### src/rtl/pipe_ctrl.sv
// pipe_ctrl: central hazard and stall controller for the five-stage pipeline.
// Produces the PC / IF_ID / ID_EX / EX_MEM / MEM_WB control words each cycle,
// resolving data-memory wait, multi-cycle EX ops, taken branches, load-use
// hazards and instruction-fetch wait in that priority order.
// Optional build macro PIPE_CTRL_PERF_EN adds 64-bit stall and flush counters.

`ifndef CTRL_Wire_Bus
`define CTRL_Wire_Bus 1:0
`endif
`ifndef CTRL_STATE_Default
`define CTRL_STATE_Default 2'b00
`endif
`ifndef CTRL_STATE_Block
`define CTRL_STATE_Block 2'b01
`endif
`ifndef CTRL_STATE_Bubble
`define CTRL_STATE_Bubble 2'b10
`endif

module pipe_ctrl #(
    parameter int unsigned MUL_LAT = 4
) (
    input  logic                 clk,
    input  logic                 rst,
    input  logic [4:0]           id_rs1_addr_i,
    input  logic [4:0]           id_rs2_addr_i,
    input  logic                 id_rs1_used_i,
    input  logic                 id_rs2_used_i,
    input  logic [6:0]           ex_opcode_i,
    input  logic [4:0]           ex_rd_addr_i,
    input  logic                 ex_wreg_i,
    input  logic                 ex_branch_taken_i,
    input  logic                 ex_mc_start_i,
    input  logic                 mem_busy_i,
    input  logic                 if_busy_i,
    output logic [`CTRL_Wire_Bus] pc_ctrl_o,
    output logic [`CTRL_Wire_Bus] if_id_ctrl_o,
    output logic [`CTRL_Wire_Bus] id_ex_ctrl_o,
    output logic [`CTRL_Wire_Bus] ex_mem_ctrl_o,
    output logic [`CTRL_Wire_Bus] mem_wb_ctrl_o
`ifdef PIPE_CTRL_PERF_EN
    ,
    output logic [63:0]          stall_cnt_o,
    output logic [63:0]          flush_cnt_o
`endif
);

    typedef enum logic {
        RUN,
        MC_WAIT
    } state_t;

    // The first stall cycle happens in RUN, so MC_WAIT only needs MUL_LAT-2 more.
    localparam logic [3:0] CNT_LOAD = 4'(MUL_LAT - 2);
    localparam logic [6:0] OP_LOAD  = 7'b0000011;

    state_t     state, next_state;
    logic [3:0] cnt, next_cnt;
    logic       lu_hazard;
    logic       mc_stall;
    logic       flush_sel;

    // Hazard detection: load-use against the ID operands, and multi-cycle EX occupancy
    always_comb begin
        lu_hazard = (ex_opcode_i == OP_LOAD) && ex_wreg_i && (ex_rd_addr_i != 5'd0) &&
                    ((id_rs1_used_i && (id_rs1_addr_i == ex_rd_addr_i)) ||
                     (id_rs2_used_i && (id_rs2_addr_i == ex_rd_addr_i)));
        mc_stall  = ((state == RUN) && ex_mc_start_i) ||
                    ((state == MC_WAIT) && (cnt != 4'd0));
    end

    // Priority resolution of the stage control words; reset forces everything to advance
    always_comb begin
        pc_ctrl_o     = `CTRL_STATE_Default;
        if_id_ctrl_o  = `CTRL_STATE_Default;
        id_ex_ctrl_o  = `CTRL_STATE_Default;
        ex_mem_ctrl_o = `CTRL_STATE_Default;
        mem_wb_ctrl_o = `CTRL_STATE_Default;
        flush_sel     = 1'b0;
        if (rst) begin
            flush_sel = 1'b0;
        end else if (mem_busy_i) begin
            pc_ctrl_o     = `CTRL_STATE_Block;
            if_id_ctrl_o  = `CTRL_STATE_Block;
            id_ex_ctrl_o  = `CTRL_STATE_Block;
            ex_mem_ctrl_o = `CTRL_STATE_Block;
            mem_wb_ctrl_o = `CTRL_STATE_Bubble;
        end else if (mc_stall) begin
            pc_ctrl_o     = `CTRL_STATE_Block;
            if_id_ctrl_o  = `CTRL_STATE_Block;
            id_ex_ctrl_o  = `CTRL_STATE_Block;
            ex_mem_ctrl_o = `CTRL_STATE_Bubble;
        end else if (ex_branch_taken_i) begin
            if_id_ctrl_o  = `CTRL_STATE_Bubble;
            id_ex_ctrl_o  = `CTRL_STATE_Bubble;
            flush_sel     = 1'b1;
        end else if (lu_hazard) begin
            pc_ctrl_o     = `CTRL_STATE_Block;
            if_id_ctrl_o  = `CTRL_STATE_Block;
            id_ex_ctrl_o  = `CTRL_STATE_Bubble;
        end else if (if_busy_i) begin
            pc_ctrl_o     = `CTRL_STATE_Block;
            if_id_ctrl_o  = `CTRL_STATE_Bubble;
        end
    end

    // Next-state logic for the multi-cycle tracker; the countdown runs even under mem_busy
    always_comb begin
        next_state = state;
        next_cnt   = cnt;
        case (state)
            RUN: begin
                if (ex_mc_start_i && !mem_busy_i) begin
                    next_state = MC_WAIT;
                    next_cnt   = CNT_LOAD;
                end
            end
            MC_WAIT: begin
                if (cnt != 4'd0) begin
                    next_cnt = cnt - 4'd1;
                end else if (!mem_busy_i) begin
                    next_state = RUN;
                end
            end
            default: begin
                next_state = RUN;
                next_cnt   = 4'd0;
            end
        endcase
    end

    // State and countdown register
    always_ff @(posedge clk) begin
        if (rst) begin
            state <= RUN;
            cnt   <= 4'd0;
        end else begin
            state <= next_state;
            cnt   <= next_cnt;
        end
    end

`ifdef PIPE_CTRL_PERF_EN
    // Saturating performance counters for PC stalls and branch flushes
    always_ff @(posedge clk) begin
        if (rst) begin
            stall_cnt_o <= 64'd0;
            flush_cnt_o <= 64'd0;
        end else begin
            if ((pc_ctrl_o == `CTRL_STATE_Block) && (stall_cnt_o != {64{1'b1}})) begin
                stall_cnt_o <= stall_cnt_o + 64'd1;
            end
            if (flush_sel && (flush_cnt_o != {64{1'b1}})) begin
                flush_cnt_o <= flush_cnt_o + 64'd1;
            end
        end
    end
`endif

endmodule

### config.mk
export PLATFORM = asap7
export DESIGN_NAME = pipe_ctrl
export DESIGN_NICKNAME = d
export VERILOG_FILES = /design/src/rtl/pipe_ctrl.sv
export SDC_FILE = /design/constraint.sdc
export NUM_CORES = 1
export LEC_CHECK = 0
export ABC_AREA = 1
export ABC_CLOCK_PERIOD_IN_PS = 215
export BUFFER_PORTS_ARGS = -buffer_cell BUFx2_ASAP7_75t_R
export CAP_MARGIN = 10
export CELL_PAD_IN_SITES_DETAIL_PLACEMENT = 1
export CELL_PAD_IN_SITES_GLOBAL_PLACEMENT = 2
export CORE_MARGIN = 0.75
export CORE_UTILIZATION = 24
export CORNER = TC
export DETAILED_ROUTE_END_ITERATION = 7
export GPL_ROUTABILITY_DRIVEN = 0
export PLACE_DENSITY = 0.8
export SYNTH_ARGS = -nofsm -noshare
export SYNTH_HDL_FRONTEND = slang
export SYNTH_SLANG_ARGS = --single-unit
### constraint.sdc
# times in ps, capacitances in fF
create_clock -name clk -period 215 [get_ports clk]
set_input_delay 43 -clock clk [delete_from_list [all_inputs] [get_ports clk]]
set_output_delay 43 -clock clk [all_outputs]
set_load 2 [all_outputs]
Word level (Yosys, flattened, before mapping)
Cells that the tools add are included.
Storage, ports and cells
  input bits: 31
  word-level logic and storage cells: 52
  output and inout bits: 10
  register bits: 5
Operators by class
  reduce and logical (&&, ||, !) cells: 14
  bitwise logic cells: 1
  mux-type cells: 29
  add/sub/neg operators: 1
  equal/unequal tests: 5
Operator list (count)
  $mux 2: 16
  $eq 5x5->1: 2
  $mux 1: 9
  $logic_and 1x1->1: 8
  $mux 4: 2
  $pmux 4 s2: 1
  $eq 7x2->1 const B: 1
  $reduce_bool 5->1: 1
  $ne 2x1->1 const B: 2
  $reduce_bool 4->1: 1
  $sub 4x1->4 const B: 1
  $logic_or 1x1->1: 2
  $pmux 1 s2: 1
  $reduce_and 2->1: 1
  $logic_not 1->1: 1
  $not 1->1: 1

Logic depth before layout (Yosys ltp)
Gate-level depths: netlist of run 1.
  depth in word-level cells: 9
  mapped depth: 7
  mapped depth without buffers: 7

Worst setup path before layout of run 1
OpenSTA, ideal clock, no wires.
  path kind: reg2out
  start: register cnt[0]
  end: output port pc_ctrl_o[0]
  path buffers: 0
  cell stages (with the launch flop): 8
  arrival: 203.3 ps
  data required time: 172.0 ps
  path slack: -31.3 ps
  cell sequence: DFFHQNx1 -> NAND2x2 -> NOR2x2 -> NAND2x2 -> AOI21x1 -> AOI21x1 -> AOI21x1 -> NAND2x2
Between the ends
  cells in the longest elaborated chain, start to end: 6
RTL lines
  from (decl): line 58  | logic [3:0] cnt, next_cnt;
  from (signal assigned): line 139  | cnt <= next_cnt;
  $reduce_bool 4->1: line 69  | ((state == MC_WAIT) && (cnt != 4'd0));
  $logic_and 1x1->1: line 69
  $logic_or 1x1->1: line 68  | mc_stall = ((state == RUN) && ex_mc_start_i) ||
  $mux 1: line 88  | end else if (mc_stall) begin
  $mux 1: line 82  | end else if (mem_busy_i) begin
  $mux 1: line 80  | if (rst) begin
  to (decl): line 36  | output logic [`CTRL_Wire_Bus] pc_ctrl_o,
No other way between the ends.

Final worst setup path of run 1
Same ends and word-level chain as after synthesis.

==> results.sh, run 1 <==
export IMPL_drive_gt1_share_pct=59.1
export IMPL_p_sw_uw=46.9
export IMPL_violations="negative setup slack"
export IMPL_ys_seq_area_share_pct=13.2
export IMPL_syn_to_final_growth_pct=60.0
export IMPL_synth_area_um2=11.0
export IMPL_crit_family="simple AND/OR/NAND/NOR gates"
export IMPL_setup_slack_ps=-66.1
export IMPL_n_fill_cell=311
export IMPL_synthMostInstantiatedCell="NOR2x1"
export IMPL_critical_path_slowest_cell="DFFHQNx1"
export IMPL_die_h_um=8.28
export IMPL_multiInputGateArea_um2=8.59
export IMPL_cts_tree="built"
export IMPL_pwr_share_clk_pct=22.2
export IMPL_yosysTopAreaCell="DFFHQNx1"
export IMPL_grt_pass1_vias=1087
export IMPL_num_io_pins=41
export IMPL_coreArea_um2=43.7
export IMPL_dr_pass1_iters=2
export IMPL_grt_pass1_wl_um=415
export IMPL_clockRootBuffer="BUFx2"
export IMPL_outcome="finished with violations"
export IMPL_initial_core_util_pct=25.2
export IMPL_worstPathMaxFanout=2
export IMPL_arrival_ps=238
export IMPL_cp_end_kind="output pin"
export IMPL_synthTopCellsByCount="15 x NOR2x1, 14 x NAND2x1, 10 x INVx1"
export IMPL_crit_required_ps=172
export IMPL_max_slew_worst_pin_slew_ps=49.2
export IMPL_drt_iter0_drc=3
export IMPL_clk_latency_ps=35
export IMPL_cts_path_max_buffers=2
export IMPL_yosys_top_cells_area="DFFHQNx1 13%, NOR2x1 12%, XNOR2x2 12%"
export IMPL_rsz0062_at_grt="yes"
export IMPL_num_vias=945
export IMPL_ys_seq_elements=5
export IMPL_ir_drop_uv=1110
export IMPL_cpPeakStageDelay_ps=60
export IMPL_cp_start_kind="register"
export IMPL_max_slew_margin_rel_pct=84.6
export IMPL_fin_nets=191
export IMPL_skew_ps=1.39
export IMPL_avgRoutedWirePerCell_um=1.19
export IMPL_place_hpwl_um=236
export IMPL_gr_usage_all_layers_pct=4.82
export IMPL_design_die_area_um2=68.6
export IMPL_stdcell_count=207
export IMPL_dpl_cell_area_um2=16.8
export IMPL_portBuffers=38
export IMPL_synth_avg_cell_area_um2=0.116
export IMPL_grt_max_degree=6
export IMPL_ys_flop_type="DFFHQNx1"
export IMPL_design_area_um2=17.7
export IMPL_finalMaxSlewViolations=0
export IMPL_tns_ps=-371
export IMPL_holdCritPathClass="input port to register"
export IMPL_grt_ovfl_total=0
export IMPL_p_comb_share_pct=55.1
export IMPL_ys_warn_count=1
export IMPL_leakage_nw=15.1
export IMPL_async_reset_ff_share_pct=0
export IMPL_placedCellCount=200
export IMPL_clkTransAtPathRegs_ps=12
export IMPL_register_area_um2=1.46
export IMPL_diodes=0
export IMPL_seq_power_share_pct=22.7
export IMPL_fp_dieW_um=8.28
export IMPL_syn_inst=95
export IMPL_hold_viol_final=0
export IMPL_cap_violations=0
export IMPL_max_freq_mhz=3560
export IMPL_rows=24
export IMPL_p_int_uw=88.5
export IMPL_routed_wl_um=246
export IMPL_clock_sinks=5
export IMPL_crit_type="register to output pin"
export IMPL_remaining_drc_errors=0
export IMPL_finalSetupViolations=10
export IMPL_cts_buffers=3
export IMPL_power_density_nw_per_um2=7670
export IMPL_yosysTopAreaCellShare_pct=13.2
export IMPL_synth_cell_types=24
export IMPL_ant_nets=0
export IMPL_swShare_pct=34.6
export IMPL_viasPerCell=4.57
export IMPL_min_period_ps=281
export IMPL_worstPathCellList="NAND2x2 > NOR2x2 > NAND2x2 > AOI21x1 > AOI21x1 > AOI21x1 > NAND2x2 > BUFx6f"
export IMPL_cts_htree_levels=1
export IMPL_post_route_period_util_pct=131
export IMPL_timing_critical_path_buf_inv=1
## routing by layer
layer / global-route usage [%] / routed length, um / share of wire (%)
M2: 7.34 / 79 / 32
M3: 11.5 / 130 / 53
M4: 1.53 / 15 / 6.1
M5: 2.70 / 21 / 8.5
M6: 0 / 0 / 0
M7: 0 / 0 / 0
## flip-flops by register name, indices dropped and copies added (netlist names)
name	cells
cnt	4
state	1
## stage by stage
stage	total power, mW	hold slack (ps)	worst slack [ps]	utilization (%)
after floorplan	0.0726	58.8	-29.0	-
after detailed placement	0.102	75.0	-45.1	38.5
after global placement	0.101	72.9	-42.4	38.5
final	0.135	46.1	-66.1	40.4
after CTS	0.135	45.6	-68.1	40.0
after global routing	0.141	47.3	-76.1	40.4
## tightest hold or removal path, cell delays in order
cell and delay [ps]:
BUFx2 19, BUFx3 23, AOI21x1 9
## path summary, 6_finish.rpt
| kind | start | to | slack (ps) | cells past startpoint |
|---|---|---|---|---|
| worst max register to register | cnt[0]$_SDFFE_PP0P_ | cnt[1]$_SDFFE_PP0P_ | -16 | 8 |
| worst min-delay path | rst | cnt[2]$_SDFFE_PP0P_ | 46 | 3 |
| worst max-delay path | cnt[0]$_SDFFE_PP0P_ | pc_ctrl_o[0] | -66 | 8 |
| worst min register to register | cnt[1]$_SDFFE_PP0P_ | cnt[1]$_SDFFE_PP0P_ | 72 | 3 |
## placed cells by master (no fill, tap or decap), types with 2 or more instances in the layout
cell	instances
NOR3x1	3
XOR2x2	5
INVx4	2
BUFx2	36
AND2x2	2
BUFx6f	2
INVx1	10
NOR2x1	15
NAND2x1	13
OAI21x1	3
AOI21x1	7
DFFHQNx1	5
NAND2x2	4
BUFx3	29
NAND3x1	3
OA211x2	2
XNOR2x2	8
XNOR2x1	2
TIELOx1	2
## power by group through the flow
stage	Sequential (mW)	Combinational [mW]	Clock (mW)
finish	0.0307	0.0746	0.0300
global route	0.0307	0.0785	0.0317
CTS	0.0307	0.0745	0.0303
detailed placement	0.0314	0.0709	0
global placement	0.0314	0.0696	0
floorplan	0.0318	0.0407	0
## area by class of cell
class                      instances  area share, %
sequential                         5           8.26
multi-input combinational         72           48.6
timing repair buffer              63           29.2
inverter                          13           3.80
tie                                2          0.495
tap                               48           7.93
clock buffer                       4           1.65
## what timing repair did
action                                  4_1_cts  5_1_grt
pin swaps                                     2        3
gates resized for setup                       8        1
setup buffers                                 2        1
endpoints found under the setup margin        6       11
hold buffers                                  0        0
## kinds of logic after synthesis
group / count (synthesis) / synth area share [%]
flops: 5 / 13.2
compound gates: 16 / 16.6
xor+xnor: 15 / 22.1
other cells: 1 / 0.396
buf+inv: 17 / 9.11
simple gates: 41 / 38.6
Note: power is estimated with default switching activity, not from simulation.
==> inputs of run 2 (changes only) <==
--- a/config.mk
+++ b/config.mk
@@ -7,7 +7,7 @@
 export LEC_CHECK = 0
 export ABC_AREA = 1
 export ABC_CLOCK_PERIOD_IN_PS = 215
-export BUFFER_PORTS_ARGS = -buffer_cell BUFx2_ASAP7_75t_R
+export BUFFER_PORTS_ARGS = -buffer_cell BUFx4_ASAP7_75t_R
 export CAP_MARGIN = 10
 export CELL_PAD_IN_SITES_DETAIL_PLACEMENT = 1
 export CELL_PAD_IN_SITES_GLOBAL_PLACEMENT = 2
==> run 2 against run 1 <==
  * The flow still finishes with violations (negative setup slack)
  * Power up 8.6%
  * Final cell count up 3.9%
  * Non-clock buffer count up 8
  * Global-route usage up 0.29 points
  * Count of clock-buffer cells in the layout unchanged
  * Sequential share of layout area down 0.77 points
  * Via count up 1.4%
  * Cell area up 10%
  * Routed wire length down 0.41%
  * Sequential cell count unchanged
  * Worst hold slack worse by 15 ps
  * Maximum frequency up 0.22%
==> results.sh, run 2 (synthesis results as in run 1) <==
export IMPL_avgRoutedWirePerCell_um=1.14
export IMPL_power_density_nw_per_um2=7550
export IMPL_max_slew_margin_rel_pct=85.7
export IMPL_cts_tree="built"
export IMPL_syn_to_final_growth_pct=76.4
export IMPL_design_area_um2=19.5
export IMPL_num_vias=958
export IMPL_holdCritPathClass="input port to register"
export IMPL_fp_dieW_um=8.28
export IMPL_swShare_pct=32.7
export IMPL_skew_ps=1.61
export IMPL_postCtsHoldBufs=0
export IMPL_die_h_um=8.28
export IMPL_grt_pass1_wl_um=445
export IMPL_post_route_util_pct=44.5
export IMPL_ant_nets=0
export IMPL_design_die_area_um2=68.6
export IMPL_leakage_nw=18.6
export IMPL_p_comb_share_pct=58.5
export IMPL_cpPeakStageDelay_ps=60
export IMPL_dr_pass1_iters=2
export IMPL_timing_critical_path_buf_inv=1
export IMPL_clkTransAtPathRegs_ps=13
export IMPL_hold_viol_final=0
export IMPL_tns_ps=-415
export IMPL_drt_iter0_drc=3
export IMPL_initial_core_util_pct=25.2
export IMPL_max_freq_mhz=3560
export IMPL_worstPathMaxFanout=2
export IMPL_drive_gt1_share_pct=61.1
export IMPL_placedCellCount=199
export IMPL_cp_end_kind="output pin"
export IMPL_diodes=0
export IMPL_clock_sinks=5
export IMPL_violations="negative setup slack"
export IMPL_p_sw_uw=48.1
export IMPL_r2r_slack_ps=-65
export IMPL_regMostFlops="cnt"
export IMPL_grt_max_degree=8
export IMPL_stdcell_count=215
export IMPL_worstPathCellList="NAND2x2 > NOR2x2 > NAND2x2 > AOI21x1 > AOI21x1 > AOI21x1 > NAND2x2 > BUFx6f"
export IMPL_cts_htree_levels=1
export IMPL_place_hpwl_um=226
export IMPL_grt_ovfl_total=0
export IMPL_register_area_um2=1.46
export IMPL_clockRootBuffer="BUFx2"
export IMPL_crit_required_ps=172
export IMPL_viasPerCell=4.46
export IMPL_multiInputGateArea_um2=8.59
export IMPL_finalMaxSlewViolations=0
export IMPL_num_io_pins=41
export IMPL_largest_reg_flops=4
export IMPL_grt_pass1_vias=1140
export IMPL_coreArea_um2=43.7
export IMPL_remaining_drc_errors=0
export IMPL_cts_path_max_buffers=2
export IMPL_cp_start_kind="register"
export IMPL_post_route_period_util_pct=130
export IMPL_outcome="finished with violations"
export IMPL_pwr_share_clk_pct=20.7
export IMPL_critical_path_slowest_cell="DFFHQNx1"
export IMPL_rsz0062_at_grt="yes"
export IMPL_rows=24
export IMPL_fin_nets=199
export IMPL_cap_violations=0
export IMPL_ir_drop_uv=1070
export IMPL_cts_buffers=3
export IMPL_dpl_cell_area_um2=17.9
export IMPL_arrival_ps=238
export IMPL_hp_start="rst"
export IMPL_final_cell_mix="33 x BUFx3, 32 x BUFx4, 15 x NOR2x1"
export IMPL_crit_type="register to output pin"
export IMPL_setup_slack_ps=-65.5
export IMPL_clk_latency_ps=36
export IMPL_finalSetupViolations=10
export IMPL_p_int_uw=99.0
export IMPL_routed_wl_um=245
export IMPL_gr_usage_all_layers_pct=5.11
export IMPL_p_total_uw=147
export IMPL_min_period_ps=281
export IMPL_seq_power_share_pct=20.8
export IMPL_n_fill_cell=316
export IMPL_largest_registers="cnt: 4 flops, state: 1 flops"
export IMPL_portBuffers=38
export IMPL_max_slew_worst_pin_slew_ps=45.8
export IMPL_r2r_start="cnt[1]$_SDFFE_PP0P_"
export IMPL_crit_family="simple AND/OR/NAND/NOR gates"
export IMPL_final_common_cell="BUFx3"
export IMPL_crit_start="cnt[1]$_SDFFE_PP0P_"
run 2: path summary, 6_finish.rpt:
kind                         endpoint  depth (start not counted)
hold / removal    cnt[2]$_SDFFE_PP0P_                          2
setup / recovery         pc_ctrl_o[0]                          8
setup reg to reg  cnt[2]$_SDFFE_PP0P_                         14
hold reg to reg   cnt[1]$_SDFFE_PP0P_                          3
run 2: what timing repair did:
item / in CTS / in global routing
endpoints found under the setup margin: 6 / 11
resized for setup: 11 / 0
setup buffers: 11 / 2
cloned: 0 / 0
pin swaps: 9 / 8
run 2: area by class of cell:
type / count / share of cell area (%)
inverters: 13 / 3.45
clock buffers: 4 / 1.50
multi-input cells: 72 / 44.1
repair buffers: 71 / 35.8
tie cells: 2 / 0.449
flip-flops and latches: 5 / 7.49
well taps: 48 / 7.19
run 2: metal layers:
metal | vias up | routed length (um) | part of all wire (%) | global-route usage [%]
M3 | 46 | 127 | 52 | 11.5
M5 | 0 | 24 | 9.8 | 2.83
M6 | 0 | 0 | 0 | 0
M4 | 26 | 16 | 6.5 | 2.14
M7 | - | 0 | 0 | 0
M2 | 455 | 77 | 31 | 8.14
M1 | 431 | - | - | -
run 2: power groups by stage:
stage / combinational, mW / sequential (mW) / clock, mW
6_report: 0.0860 / 0.0306 / 0.0304
5_1_grt: 0.0904 / 0.0307 / 0.0326
4_1_cts: 0.0852 / 0.0307 / 0.0307
3_5_place_dp: 0.0768 / 0.0314 / 0
3_3_place_gp: 0.0760 / 0.0314 / 0
2_1_floorplan: 0.0407 / 0.0318 / 0
run 2: through the flow:
stage	hold WS (ps)	worst slack, ps
3_5_place_dp	70.6	-52.1
3_3_place_gp	70.4	-50.5
6_report	31.2	-65.5
5_1_grt	30.5	-77.2
2_1_floorplan	58.8	-29.0
4_1_cts	30.6	-74.3
==> inputs of run 3 (changes only) <==
--- a/config.mk
+++ b/config.mk
@@ -17,6 +17,7 @@
 export DETAILED_ROUTE_END_ITERATION = 7
 export GPL_ROUTABILITY_DRIVEN = 0
 export PLACE_DENSITY = 0.8
+export SETUP_SLACK_MARGIN = 15.0
 export SYNTH_ARGS = -nofsm -noshare
 export SYNTH_HDL_FRONTEND = slang
 export SYNTH_SLANG_ARGS = --single-unit
==> run 3 against run 2 <==
  * The flow still finishes with violations (negative setup slack)
  * Count of clock-buffer cells in the layout unchanged
  * Maximum frequency down 1.4%
  * Clock power down 2%
  * Clock skew down 0.19 ps
  * Largest cell class unchanged
==> results.sh, run 3 (synthesis results as in run 1) <==
export IMPL_worstPathCellList="NAND2x2 > NOR2x2 > NAND2x2 > AOI21x1 > AOI21x1 > AOI21x1 > NAND2x2 > BUFx6f"
export IMPL_cts_path_max_buffers=2
export IMPL_min_period_ps=285
export IMPL_design_die_area_um2=68.6
export IMPL_hold_end="cnt[1]$_SDFFE_PP0P_"
export IMPL_gr_usage_all_layers_pct=5.05
export IMPL_finalSetupViolations=10
export IMPL_post_route_util_pct=42.9
export IMPL_clock_sinks=5
export IMPL_cap_violations=0
export IMPL_die_h_um=8.28
export IMPL_cp_end_kind="output pin"
export IMPL_hp_start="rst"
export IMPL_max_slew_margin_rel_pct=85.1
export IMPL_post_place_ws_ps=-52.7
export IMPL_fin_nets=189
export IMPL_critical_path_slowest_cell="DFFHQNx1"
export IMPL_finalMaxSlewViolations=0
export IMPL_num_io_pins=41
export IMPL_viasPerCell=4.61
export IMPL_cts_buffers=3
export IMPL_skew_ps=1.42
export IMPL_r2r_slack_ps=-24
export IMPL_outcome="finished with violations"
export IMPL_grt_pass1_wl_um=432
export IMPL_cts_tree="built"
export IMPL_final_cell_mix="32 x BUFx4, 20 x BUFx3, 15 x NOR2x1"
export IMPL_hold_depth=2
export IMPL_fp_dieW_um=8.28
export IMPL_crit_type="register to output pin"
export IMPL_setup_slack_ps=-69.6
export IMPL_power_density_nw_per_um2=7700
export IMPL_grt_pass1_vias=1124
export IMPL_grt_ovfl_total=0
export IMPL_largest_registers="cnt: 4 flops, state: 1 flops"
export IMPL_remaining_drc_errors=0
export IMPL_grt_max_degree=8
export IMPL_final_common_cell="BUFx4"
export IMPL_postCtsHoldBufs=0
export IMPL_rsz0062_at_grt="yes"
export IMPL_ff2ff_path_depth=9
export IMPL_crit_required_ps=172
export IMPL_arrival_ps=242
export IMPL_cp_start_kind="register"
export IMPL_r2r_start="cnt[1]$_SDFFE_PP0P_"
export IMPL_drive_gt1_share_pct=59.2
export IMPL_syn_to_final_growth_pct=70.1
export IMPL_cts_htree_levels=1
export IMPL_cpPeakStageDelay_ps=60
export IMPL_avgRoutedWirePerCell_um=1.20
export IMPL_ant_nets=0
export IMPL_holdCritPathClass="input port to register"
export IMPL_diodes=0
export IMPL_r2r_end="cnt[1]$_SDFFE_PP0P_"
export IMPL_violations="negative setup slack"
export IMPL_regMostFlops="cnt"
export IMPL_max_slew_worst_pin_slew_ps=47.8
export IMPL_drt_iter0_drc=0
export IMPL_place_hpwl_um=232
export IMPL_largest_reg_flops=4
export IMPL_num_vias=945
export IMPL_worstPathMaxFanout=2
export IMPL_initial_core_util_pct=25.2
export IMPL_clockRootBuffer="BUFx2"
export IMPL_clkTransAtPathRegs_ps=12
export IMPL_dr_pass1_iters=1
export IMPL_post_route_period_util_pct=132
export IMPL_ir_drop_uv=1040
export IMPL_clk_latency_ps=36
export IMPL_routed_wl_um=247
export IMPL_coreArea_um2=43.7
export IMPL_max_freq_mhz=3510
export IMPL_hold_viol_final=0
export IMPL_leakage_nw=17.3
export IMPL_rows=24
export IMPL_tns_ps=-420
export IMPL_portBuffers=38
run 3: worst max path at each step:
stage                         endpoint  cells after the start                 from  slack, ps
final                     pc_ctrl_o[0]                      8  cnt[1]$_SDFFE_PP0P_        -70
after global routing      pc_ctrl_o[0]                      8  cnt[1]$_SDFFE_PP0P_        -79
after CTS                 pc_ctrl_o[0]                      8  cnt[0]$_SDFFE_PP0P_        -76
after detailed placement  pc_ctrl_o[0]                      9      ex_rd_addr_i[0]        -53
after global placement    pc_ctrl_o[0]                      9      ex_rd_addr_i[0]        -51
after floorplan           pc_ctrl_o[0]                      7  cnt[0]$_SDFFE_PP0P_        -29
run 3: layout make-up:
type,instances,area [um^2]
well taps,48,1.40
flip-flops and latches,5,1.46
fillers,304,25.0
tie cells,2,0.0875
clock buffers,4,0.292
multi-input cells,72,8.59
inverters,13,0.685
repair buffers,61,6.27
run 3: through the flow:
step | instances | hold WS, ps | instance area, um^2 | power, mW
6_report | 205 | 30.5 | 18.8 | 0.145
5_1_grt | 205 | 29.9 | 18.8 | 0.151
4_1_cts | 209 | 30.4 | 18.9 | 0.144
3_5_place_dp | 198 | 70.6 | 17.8 | 0.108
3_3_place_gp | 198 | 70.3 | 17.8 | 0.107
2_1_floorplan | 96 | 58.8 | 11.1 | 0.0726
run 3: what timing repair did:
item                                   4_1_cts  5_1_grt
resized for setup                            9        7
setup endpoints to repair                    6       11
endpoints found under the hold margin        0        0
setup buffers                                8        3
pin swaps                                   10       11
run 3: critical path: cells and delay by family, from the launching register on:
family                 cells  cell delay (ps)
AND/OR/NAND/NOR            4               70
buffers and inverters      1               18
AO/OA/AOI/OAI              3               57
flip-flops                 1               60
run 3: power by group:
group          internal [mW]  switching, mW  total [mW]
Sequential            0.0296        0.00108      0.0307
Combinational         0.0490         0.0350      0.0840
Clock                 0.0186         0.0114      0.0299
Total                 0.0972         0.0475       0.145
run 3: per-layer routing:
metal / share of wire [%] / GRT usage (%) / wire length (um) / up-vias
M6: 0 / 0 / 0 / 0
M1: - / - / - / 410
M7: 0 / 0 / 0 / -
M2: 30 / 6.75 / 73 / 463
M4: 6.5 / 2.20 / 16 / 28
M5: 7.3 / 2.50 / 18 / 0
M3: 56 / 12.7 / 139 / 44
